<file path="src/rtl/button_conditioner.sv">
// -----------------------------------------------------------------------------
// button_conditioner
//
// Input front end for the truco scoreboard. It turns the two raw, bouncing
// player pushbuttons into clean one-cycle point-request pulses (Ba/Bb).
//
// Each button passes through an N-stage synchronizer and then a small
// debounce FSM. A press is accepted only after DEBOUNCE_CYCLES consecutive
// high samples, and a release only after DEBOUNCE_CYCLES consecutive low
// samples. The FSM raises a press event on the cycle that accepts a press.
// The output stage turns those events into Ba/Bb. If both presses are
// accepted in the same cycle it raises conflict, so that neither player
// scores. While enable is low, no pulse is produced.
//
// Parameters:
//   SYNC_STAGES      flip-flop stages per input synchronizer (>= 2)
//   DEBOUNCE_CYCLES  stable samples needed to accept a press/release (>= 2)
//   CNT_W            debounce counter width (derived)
//
// Ports:
//   clk       system clock, rising edge
//   reset     asynchronous active-low reset
//   raw_a     player A pushbutton, active-high, asynchronous
//   raw_b     player B pushbutton, active-high, asynchronous
//   enable    1 = pulses allowed (inverse of game over)
//   Ba        one-cycle pulse, accepted press of A
//   Bb        one-cycle pulse, accepted press of B
//   stable_a  debounced level of A
//   stable_b  debounced level of B
//   conflict  one-cycle pulse, A and B accepted in the same cycle
// -----------------------------------------------------------------------------
module button_conditioner #(
  parameter  int SYNC_STAGES     = 2,
  parameter  int DEBOUNCE_CYCLES = 16,
  localparam int CNT_W           = $clog2(DEBOUNCE_CYCLES + 1)
) (
  input  logic clk,
  input  logic reset,
  input  logic raw_a,
  input  logic raw_b,
  input  logic enable,
  output logic Ba,
  output logic Bb,
  output logic stable_a,
  output logic stable_b,
  output logic conflict
);

  typedef enum logic [1:0] {
    IDLE       = 2'd0,
    CONF_PRESS = 2'd1,
    PRESSED    = 2'd2,
    CONF_REL   = 2'd3
  } state_t;

  // Last count value before a press or release is accepted. The counter
  // saturates here and never wraps.
  localparam logic [CNT_W-1:0] CNT_LAST = CNT_W'(DEBOUNCE_CYCLES - 1);
  localparam logic [CNT_W-1:0] CNT_ONE  = CNT_W'(1);

  logic [1:0] w_raw;
  logic [1:0] w_press;
  logic [1:0] w_stable;

  logic r_ba;
  logic r_bb;
  logic r_conflict;

  assign w_raw = {raw_b, raw_a};

  // ---------------------------------------------------------------------------
  // Per-button synchronizer + debounce FSM (index 0 = A, index 1 = B)
  // ---------------------------------------------------------------------------
  for (genvar gi = 0; gi < 2; gi++) begin : g_btn
    logic [SYNC_STAGES-1:0] r_sync;
    logic                   w_s;
    state_t                 r_state;
    state_t                 w_state_next;
    logic [CNT_W-1:0]       r_cnt;
    logic [CNT_W-1:0]       w_cnt_next;
    logic                   r_stable;
    logic                   w_stable_next;
    logic                   w_press_evt;

    // Shift register synchronizer; the oldest stage feeds the FSM.
    always_ff @(posedge clk or negedge reset) begin
      if (!reset) begin
        r_sync <= '0;
      end else begin
        r_sync <= {r_sync[SYNC_STAGES-2:0], w_raw[gi]};
      end
    end

    assign w_s = r_sync[SYNC_STAGES-1];

    // State register
    always_ff @(posedge clk or negedge reset) begin
      if (!reset) begin
        r_state  <= IDLE;
        r_cnt    <= '0;
        r_stable <= 1'b0;
      end else begin
        r_state  <= w_state_next;
        r_cnt    <= w_cnt_next;
        r_stable <= w_stable_next;
      end
    end

    // Next-state logic. The sample that leaves IDLE/PRESSED counts as the
    // first of the DEBOUNCE_CYCLES samples, so the count starts at 1.
    always_comb begin
      w_state_next = r_state;
      w_cnt_next   = r_cnt;
      w_press_evt  = 1'b0;
      case (r_state)
        IDLE: begin
          if (w_s) begin
            w_state_next = CONF_PRESS;
            w_cnt_next   = CNT_ONE;
          end
        end
        CONF_PRESS: begin
          if (!w_s) begin
            w_state_next = IDLE;
            w_cnt_next   = '0;
          end else if (r_cnt >= CNT_LAST) begin
            w_state_next = PRESSED;
            w_cnt_next   = '0;
            w_press_evt  = 1'b1;
          end else begin
            w_cnt_next   = r_cnt + CNT_ONE;
          end
        end
        PRESSED: begin
          if (!w_s) begin
            w_state_next = CONF_REL;
            w_cnt_next   = CNT_ONE;
          end
        end
        CONF_REL: begin
          if (w_s) begin
            w_state_next = PRESSED;
            w_cnt_next   = '0;
          end else if (r_cnt >= CNT_LAST) begin
            w_state_next = IDLE;
            w_cnt_next   = '0;
          end else begin
            w_cnt_next   = r_cnt + CNT_ONE;
          end
        end
        default: begin
          w_state_next = IDLE;
          w_cnt_next   = '0;
        end
      endcase
    end

    // The debounced level is registered from the next state. It therefore
    // changes on the same edge as the FSM and never glitches.
    assign w_stable_next = (w_state_next == PRESSED) || (w_state_next == CONF_REL);

    assign w_press[gi]  = w_press_evt;
    assign w_stable[gi] = r_stable;
  end

  // ---------------------------------------------------------------------------
  // Output stage: arbitration and game-over gating. Events that arrive
  // while enable is low are dropped, not held back.
  // ---------------------------------------------------------------------------
  always_ff @(posedge clk or negedge reset) begin
    if (!reset) begin
      r_ba       <= 1'b0;
      r_bb       <= 1'b0;
      r_conflict <= 1'b0;
    end else begin
      r_ba       <= enable &  w_press[0] & ~w_press[1];
      r_bb       <= enable & ~w_press[0] &  w_press[1];
      r_conflict <= enable &  w_press[0] &  w_press[1];
    end
  end

  assign Ba       = r_ba;
  assign Bb       = r_bb;
  assign conflict = r_conflict;
  assign stable_a = w_stable[0];
  assign stable_b = w_stable[1];

endmodule

</file>
<file path="config.mk">
export PLATFORM = ihp-sg13g2
export DESIGN_NAME = button_conditioner
export DESIGN_NICKNAME = d
export VERILOG_FILES = /design/src/rtl/button_conditioner.sv
export SDC_FILE = /design/constraint.sdc
export NUM_CORES = 1
export LEC_CHECK = 0
export ABC_AREA = 1
export ABC_CLOCK_PERIOD_IN_PS = 900
export BUFFER_PORTS_ARGS = -buffer_cell sg13g2_buf_2
export CAP_MARGIN = 20
export CELL_PAD_IN_SITES_DETAIL_PLACEMENT = 0
export CELL_PAD_IN_SITES_GLOBAL_PLACEMENT = 2
export CORE_MARGIN = 20
export CORE_UTILIZATION = 37
export DETAILED_ROUTE_END_ITERATION = 10
export GPL_TIMING_DRIVEN = 0
export HOLD_SLACK_MARGIN = 0.05
export PLACE_DENSITY = 0.75
export SYNTH_ARGS = -nofsm -noshare
export SYNTH_HDL_FRONTEND = slang
export SYNTH_SLANG_ARGS = --single-unit
</file>
<file path="constraint.sdc">
create_clock -name clk -period 0.9 [get_ports clk]
set_input_delay 0.18 -clock clk [delete_from_list [all_inputs] [get_ports clk]]
set_output_delay 0.18 -clock clk [all_outputs]
set_load 0.01 [all_outputs]
</file>
==> results_dict.tcl, run 1 <==
set metrics [dict create \
    finalPower_uw 1550 \
    die_x_um 104.1 \
    critPathCaptureType "flip-flop" \
    min-delay-start "enable" \
    drc 0 \
    worst-r2r-setup-slack_ps 70 \
    status "complete, no violations" \
    start_kind "flip-flop" \
    fmax_mhz 1212 \
    antenna_found_initial 0 \
    ios 10 \
    fin_util_pct 45.35 \
    use_metal2_pct 7.286 \
    htree_levels 2 \
    fillCellCount 231 \
    insertedDiodeCount 0 \
    hold_path_depth 3 \
    ff2ff_path_depth 5 \
    clock_path_buffers 2 \
    syn-num-nets 92 \
    place_ws_ps 48.34 \
    finalHoldViolations 0 \
    cap_violations 0 \
    drt-wirelength-per-cell_um 19.11 \
    well_tap_count 0 \
    track_usage_pct 3.051 \
    yosysSeqAreaShare_pct 61.22 \
    synth_seq_cells 19 \
    period_share_pct 91.69 \
    cts_tree "done" \
    critPathRequiredTime_ps 960 \
    die_h_um 104.1 \
    root_buffer "buf_2" \
    grt_max_degree 9 \
    grt.metal3_usage_pct 5.180 \
    dieArea_um2 10840 \
    drive_gt1_share_pct 21.62 \
    grt_pass1_vias 580 \
    hp-class "primary input to flip-flop" \
    maxSlewHeadroom_pct 90.61 \
    multiInputGateArea_um2 551.6 \
    vdd_drop_max_mv 6.264 \
    min_to "Bb" \
    numPortBuffers 9 \
    yosys_warnings 1 \
    numCtsBuffers 5 \
    clock_sinks 19 \
    routed_wl_mm 2.121 \
    gp_congestion 0.4870 \
    timing.rr.start "g_btn[0].r_cnt[0]" \
    maxSlewViolCount 0 \
    timing.rr.end "stable_a" \
    netlist_area_um2 1520 \
    drtAntennaViolNets 0 \
    tightest_slew_ps 235.5 \
    drt-initial-drc-count 20 \
    register_area_um2 932.6 \
    insertion_delay_ps 190 \
    clk_pin_slew_ps 60 \
    worst-setup-path-type "flip-flop to flip-flop" \
    vias 593 \
    metal4_usage_pct 0 \
    critPathMaxFanout 4 \
    cp_data_arrival_time_ps 890 \
    synthDominantCellAreaShare_pct 61.22 \
    synthTopCellsByArea "dfrbpq_1 (61%), nand2_1 (8.1%), nor2_1 (3.3%)" \
    skew_ps 5.388 \
    layout_setup_ws_ps 74.83 \
    pwr_density_cell_nw_per_um2 885.1 \
    synth_cell_types 19 \
    via_per_inst 5.342 \
    top_usage_layer "Metal2" \
    grt_first_pass_wirelength_mm 3.304 \
    dp_hpwl_mm 1.525 \
    yosysTopAreaCell "dfrbpq_1" \
    coreArea_um2 3861 \
    finalSetupViolations 0 \
    min_period_ps 825.2 \
    gr-total-overflow 0 \
    p_leak_uw 0.1391 \
    final_nets 117 \
    synth_cells 87 \
    first_pass_iters 4 \
    fp-row-count 16 \
    syn2layout_area_growth_pct 15.16 \
    syn_avg_cell_area_um2 17.48 \
    initial_core_util_pct 39.38 \
    drv_fanout 0 \
]
-- cells in the final DEF, fill, tap and decap left out, drive strengths merged, types with 3 or more instances in the layout --
cell type and count:
buf 21, o21ai 4, inv 10, nor2 7, nand2 19, dfrbpq 19, nor2b 6, nor3 3
a21oi 5, nand3 5
-- synth_stat cells --
| cell | instances |
|---|---|
| a21o_1 | 1 |
| a21oi_1 | 5 |
| and2_1 | 1 |
| dfrbpq_1 | 19 |
| inv_1 | 9 |
| nand2_1 | 17 |
| nand2_2 | 2 |
| nand3_1 | 5 |
| nand3b_1 | 2 |
| nand4_1 | 2 |
| nor2_1 | 7 |
| nor2b_1 | 5 |
| nor2b_2 | 1 |
| nor3_1 | 1 |
| nor3_2 | 2 |
| o21ai_1 | 4 |
| or2_1 | 1 |
| or2_2 | 1 |
| xnor2_1 | 2 |
-- cells by family after synthesis --
| kind of cell | Yosys count | share of synthesized area, % |
|---|---|---|
| DFF | 19 | 61.22 |
| and+or+nand+nor | 47 | 27.45 |
| AOI/OAI and AO/OA | 10 | 6.205 |
| buffers and inverters | 9 | 3.222 |
| xor gates and xnor gates | 2 | 1.909 |
-- routing by layer --
layer	wire (µm)	vias up	share of wire, %
Metal5	0	-	0
Metal4	46	0	2.2
Metal3	1013	5	48
Metal2	1061	243	50
Metal1	-	345	-
-- area by class of cell --
class,instances,share of cell area [%]
Sequential cell,19,53.26
Multi-Input combinational cell,59,31.50
Timing Repair Buffer,18,9.534
Inverter,9,2.798
Clock buffer,5,2.591
Clock inverter,1,0.3109
-- report_power, final --
part	switching [µW]	internal, µW
Combinational	39.1	34.8
Sequential	18.8	1170
Clock	177	114
-- through the flow --
step	instances	TNS, ps	hold WS (ps)	instance area, µm²
3_3_place_gp	96	0	184.7	1602
4_1_cts	105	0	64.24	1675
2_1_floorplan	87	0	183.6	1520
3_5_place_dp	99	0	184.2	1624
5_1_grt	111	-0.8435	146.7	1751
6_report	111	0	157.8	1751
-- worst max-delay path, stage by stage, from the launching register on --
cell and delay, ps:
dfrbpq_1 230, nand2_2 90, nor3_2 120, buf_2 110, nand2_1 60, o21ai_1 90
-- worst max path at each step --
| stage | startpoint | to | slack [ps] | cells after the start |
|---|---|---|---|---|
| global route | stable_a | g_btn[0].r_cnt[3] | -0.8 | 4 |
| detailed placement | stable_b | g_btn[1].r_cnt[0] | 50 | 3 |
| global placement | stable_b | g_btn[1].r_cnt[0] | 40 | 3 |
| finish | g_btn[0].r_cnt[0] | stable_a | 70 | 5 |
| CTS | stable_b | g_btn[1].r_cnt[0] | 20 | 3 |
| floorplan | stable_b | g_btn[1].r_cnt[0] | 170 | 3 |
-- timing repair --
item                                    in CTS  in global routing
setup buffers                                0                  4
hold buffers                                 0                  2
gates resized for setup                      0                  3
endpoints found under the setup margin       0                  5
hold endpoints to repair                     0                  2
-- registers in the layout, indices dropped and copies added (netlist names) --
name and cells:
g_btn.r_cnt 8, g_btn.r_sync 4, g_btn.r_state 2, Ba 1, Bb 1, conflict 1, stable_a 1, stable_b 1
(Power assumes the default switching activity.)
==> run 2, diff against run 1 <==
- ABC_CLOCK_PERIOD_IN_PS: 900 -> 800
- MAX_ROUTING_LAYER: unset -> Metal4
- clock period: 0.9 -> 0.8 ns (I/O delays scaled with it)
==> run 2 against run 1 <==
Effect of this change:
- the flow now finishes with violations (negative setup slack)
- cell area grew 4.9%
- flip-flop and latch count stayed put
- cell count increased by 7.2%
- total power is 14% higher
- largest cell class unchanged
- global-route usage grew 1.4 points
- critical path type unchanged
- via count is 7.8% higher
- setup slack worse by 80 ps
- first-iteration DRC count rose by 45%
- register-to-register slack got worse by 80 ps
- sequential power up 13%
==> results_dict.tcl, run 2 (synthesis gave the netlist of run 1 again) <==
set metrics [dict create \
    status "finished with violations" \
    violations "negative setup slack" \
    min-delay-start "enable" \
    critPathCaptureType "flip-flop" \
    die_h_um 104.1 \
    drt-wirelength-per-cell_um 19.56 \
    top_register "g_btn.r_cnt" \
    period_share_pct 100.7 \
    grt_max_degree 9 \
    worst-setup-path-type "flip-flop to flip-flop" \
    drt-metal2-wl_mm 1.245 \
    hp-class "primary input to flip-flop" \
    final_nets 125 \
    vias 639 \
    finalHoldViolations 0 \
    ios 10 \
    maxSlewHeadroom_pct 90.63 \
    finalPower_uw 1767 \
    final_area_um2 1836 \
    antenna_found_initial 0 \
    drtAntennaViolNets 0 \
    gr-total-overflow 0 \
    crit_slowest_cell "dfrbpq_2" \
    cts_tree "done" \
    tightest_slew_ps 235.1 \
    routed_wl_mm 2.328 \
    initial_core_util_pct 39.38 \
    reg_top3 "g_btn.r_cnt: 8 flops, g_btn.r_sync: 4 flops, g_btn.r_state: 2 flops" \
    track_usage_pct 4.426 \
    numPlacedInstances 99 \
    finalSetupViolations 1 \
    ff2ff_path_depth 5 \
    hold_path_depth 3 \
    largest_reg_flops 8 \
    layout_setup_ws_ps -5.426 \
    maxSlewViolCount 0 \
    crit_buf_inv 1 \
    grt_first_pass_wirelength_mm 3.492 \
    numPortBuffers 9 \
    min_to "Bb" \
    drc 0 \
    dp_hpwl_mm 1.525 \
    cap_violations 0 \
    insertion_delay_ps 190 \
    start_kind "flip-flop" \
    die_x_um 104.1 \
    max_stage_delay_ps 210 \
    dr_wl_metal4_um 66 \
    dr_wl_metal3_mm 1.015 \
    numCtsBuffers 5 \
    fin_util_pct 47.56 \
    min_period_ps 805.4 \
    crit_path_cell_trace "nand2_2 > nor3_2 > buf_1 > nand3_1 > nor2b_1" \
    fmax_mhz 1242 \
    vdd_drop_max_mv 6.593 \
    path_delay_family "simple AND/OR/NAND/NOR gates" \
    cp_data_arrival_time_ps 890 \
    htree_levels 2 \
    root_buffer "buf_2" \
    first_pass_iters 4 \
    placed_area_um2 1624 \
    critPathRequiredTime_ps 890 \
    coreArea_um2 3861 \
    via_per_inst 5.370 \
    gp_congestion 0.5991 \
    insertedDiodeCount 0 \
    grt_pass1_vias 622 \
    worst-r2r-setup-slack_ps -5 \
    critPathMaxFanout 4 \
    timing.rr.start "g_btn[1].r_cnt[0]" \
    place_ws_ps -51.66 \
    drt-initial-drc-count 29 \
    layout_common_cells "nand2_1 (15), buf_2 (15), buf_1 (14)" \
    rsz0062_at_grt "true" \
    clk_pin_slew_ps 60 \
    fin_cells 119 \
    well_tap_count 0 \
    p_leak_uw 0.1348 \
    timing.rr.end "Ba" \
    clock_sinks 19 \
    pwr_density_cell_nw_per_um2 962.2 \
    skew_ps 4.916 \
    drive_gt1_share_pct 29.41 \
    fp-row-count 16 \
    clock_path_buffers 2 \
    dieArea_um2 10840 \
    syn2layout_area_growth_pct 20.76 \
    drv_fanout 0 \
]
[run 2: worst register-to-register path, stage by stage, from the launching register on]
cell and delay (ps):
dfrbpq_2 210, nand2_2 80, nor3_2 160, buf_1 100, nand3_1 60, nor2b_1 80
[run 2: how the worst max path moves through the flow]
stage / end / startpoint / cells past startpoint
after CTS: g_btn[0].r_cnt[3] / stable_a / 4
after detailed placement: g_btn[1].r_cnt[0] / stable_b / 3
final: Ba / g_btn[1].r_cnt[0] / 5
after floorplan: g_btn[1].r_cnt[0] / stable_b / 3
after global placement: g_btn[1].r_cnt[0] / stable_b / 3
after global routing: Bb / g_btn[1].r_cnt[0] / 4
[run 2: report_power, final]
part | switching, µW | internal, µW | total [µW]
sequential | 18.8 | 1320 | 1340
clock | 202 | 128 | 330
combinational | 53.9 | 46.6 | 101
total | 275 | 1490 | 1770
[run 2: per-stage QoR]
step	hold WS, ps	TNS (ps)
2_1_floorplan	183.6	0
4_1_cts	123.0	0
6_report	129.4	-5.426
3_3_place_gp	184.7	-175.4
3_5_place_dp	184.2	-138.7
5_1_grt	118.8	-338.6
[run 2: area by class of cell]
class                           count  area (µm²)
Clock buffer                        5       45.36
Clock inverter                      1       5.443
Fill cell                         226        2025
Inverter                            9       48.99
Multi-Input combinational cell     59       567.9
Sequential cell                    19       943.5
Timing Repair Buffer               26       225.0
[run 2: repair_timing]
action / in CTS / in global routing
pin swaps: 2 / 10
setup buffers: 4 / 8
hold buffers: 2 / 0
endpoints found under the hold margin: 2 / 0
endpoints found under the setup margin: 7 / 10
resized for setup: 6 / 9
[run 2: per-layer routing]
metal	vias to the layer above	GRT usage [%]	share of wire, %
Metal1	359	-	-
Metal2	271	7.741	53
Metal3	9	5.247	44
Metal4	0	0	2.8
Metal5	-	-	0
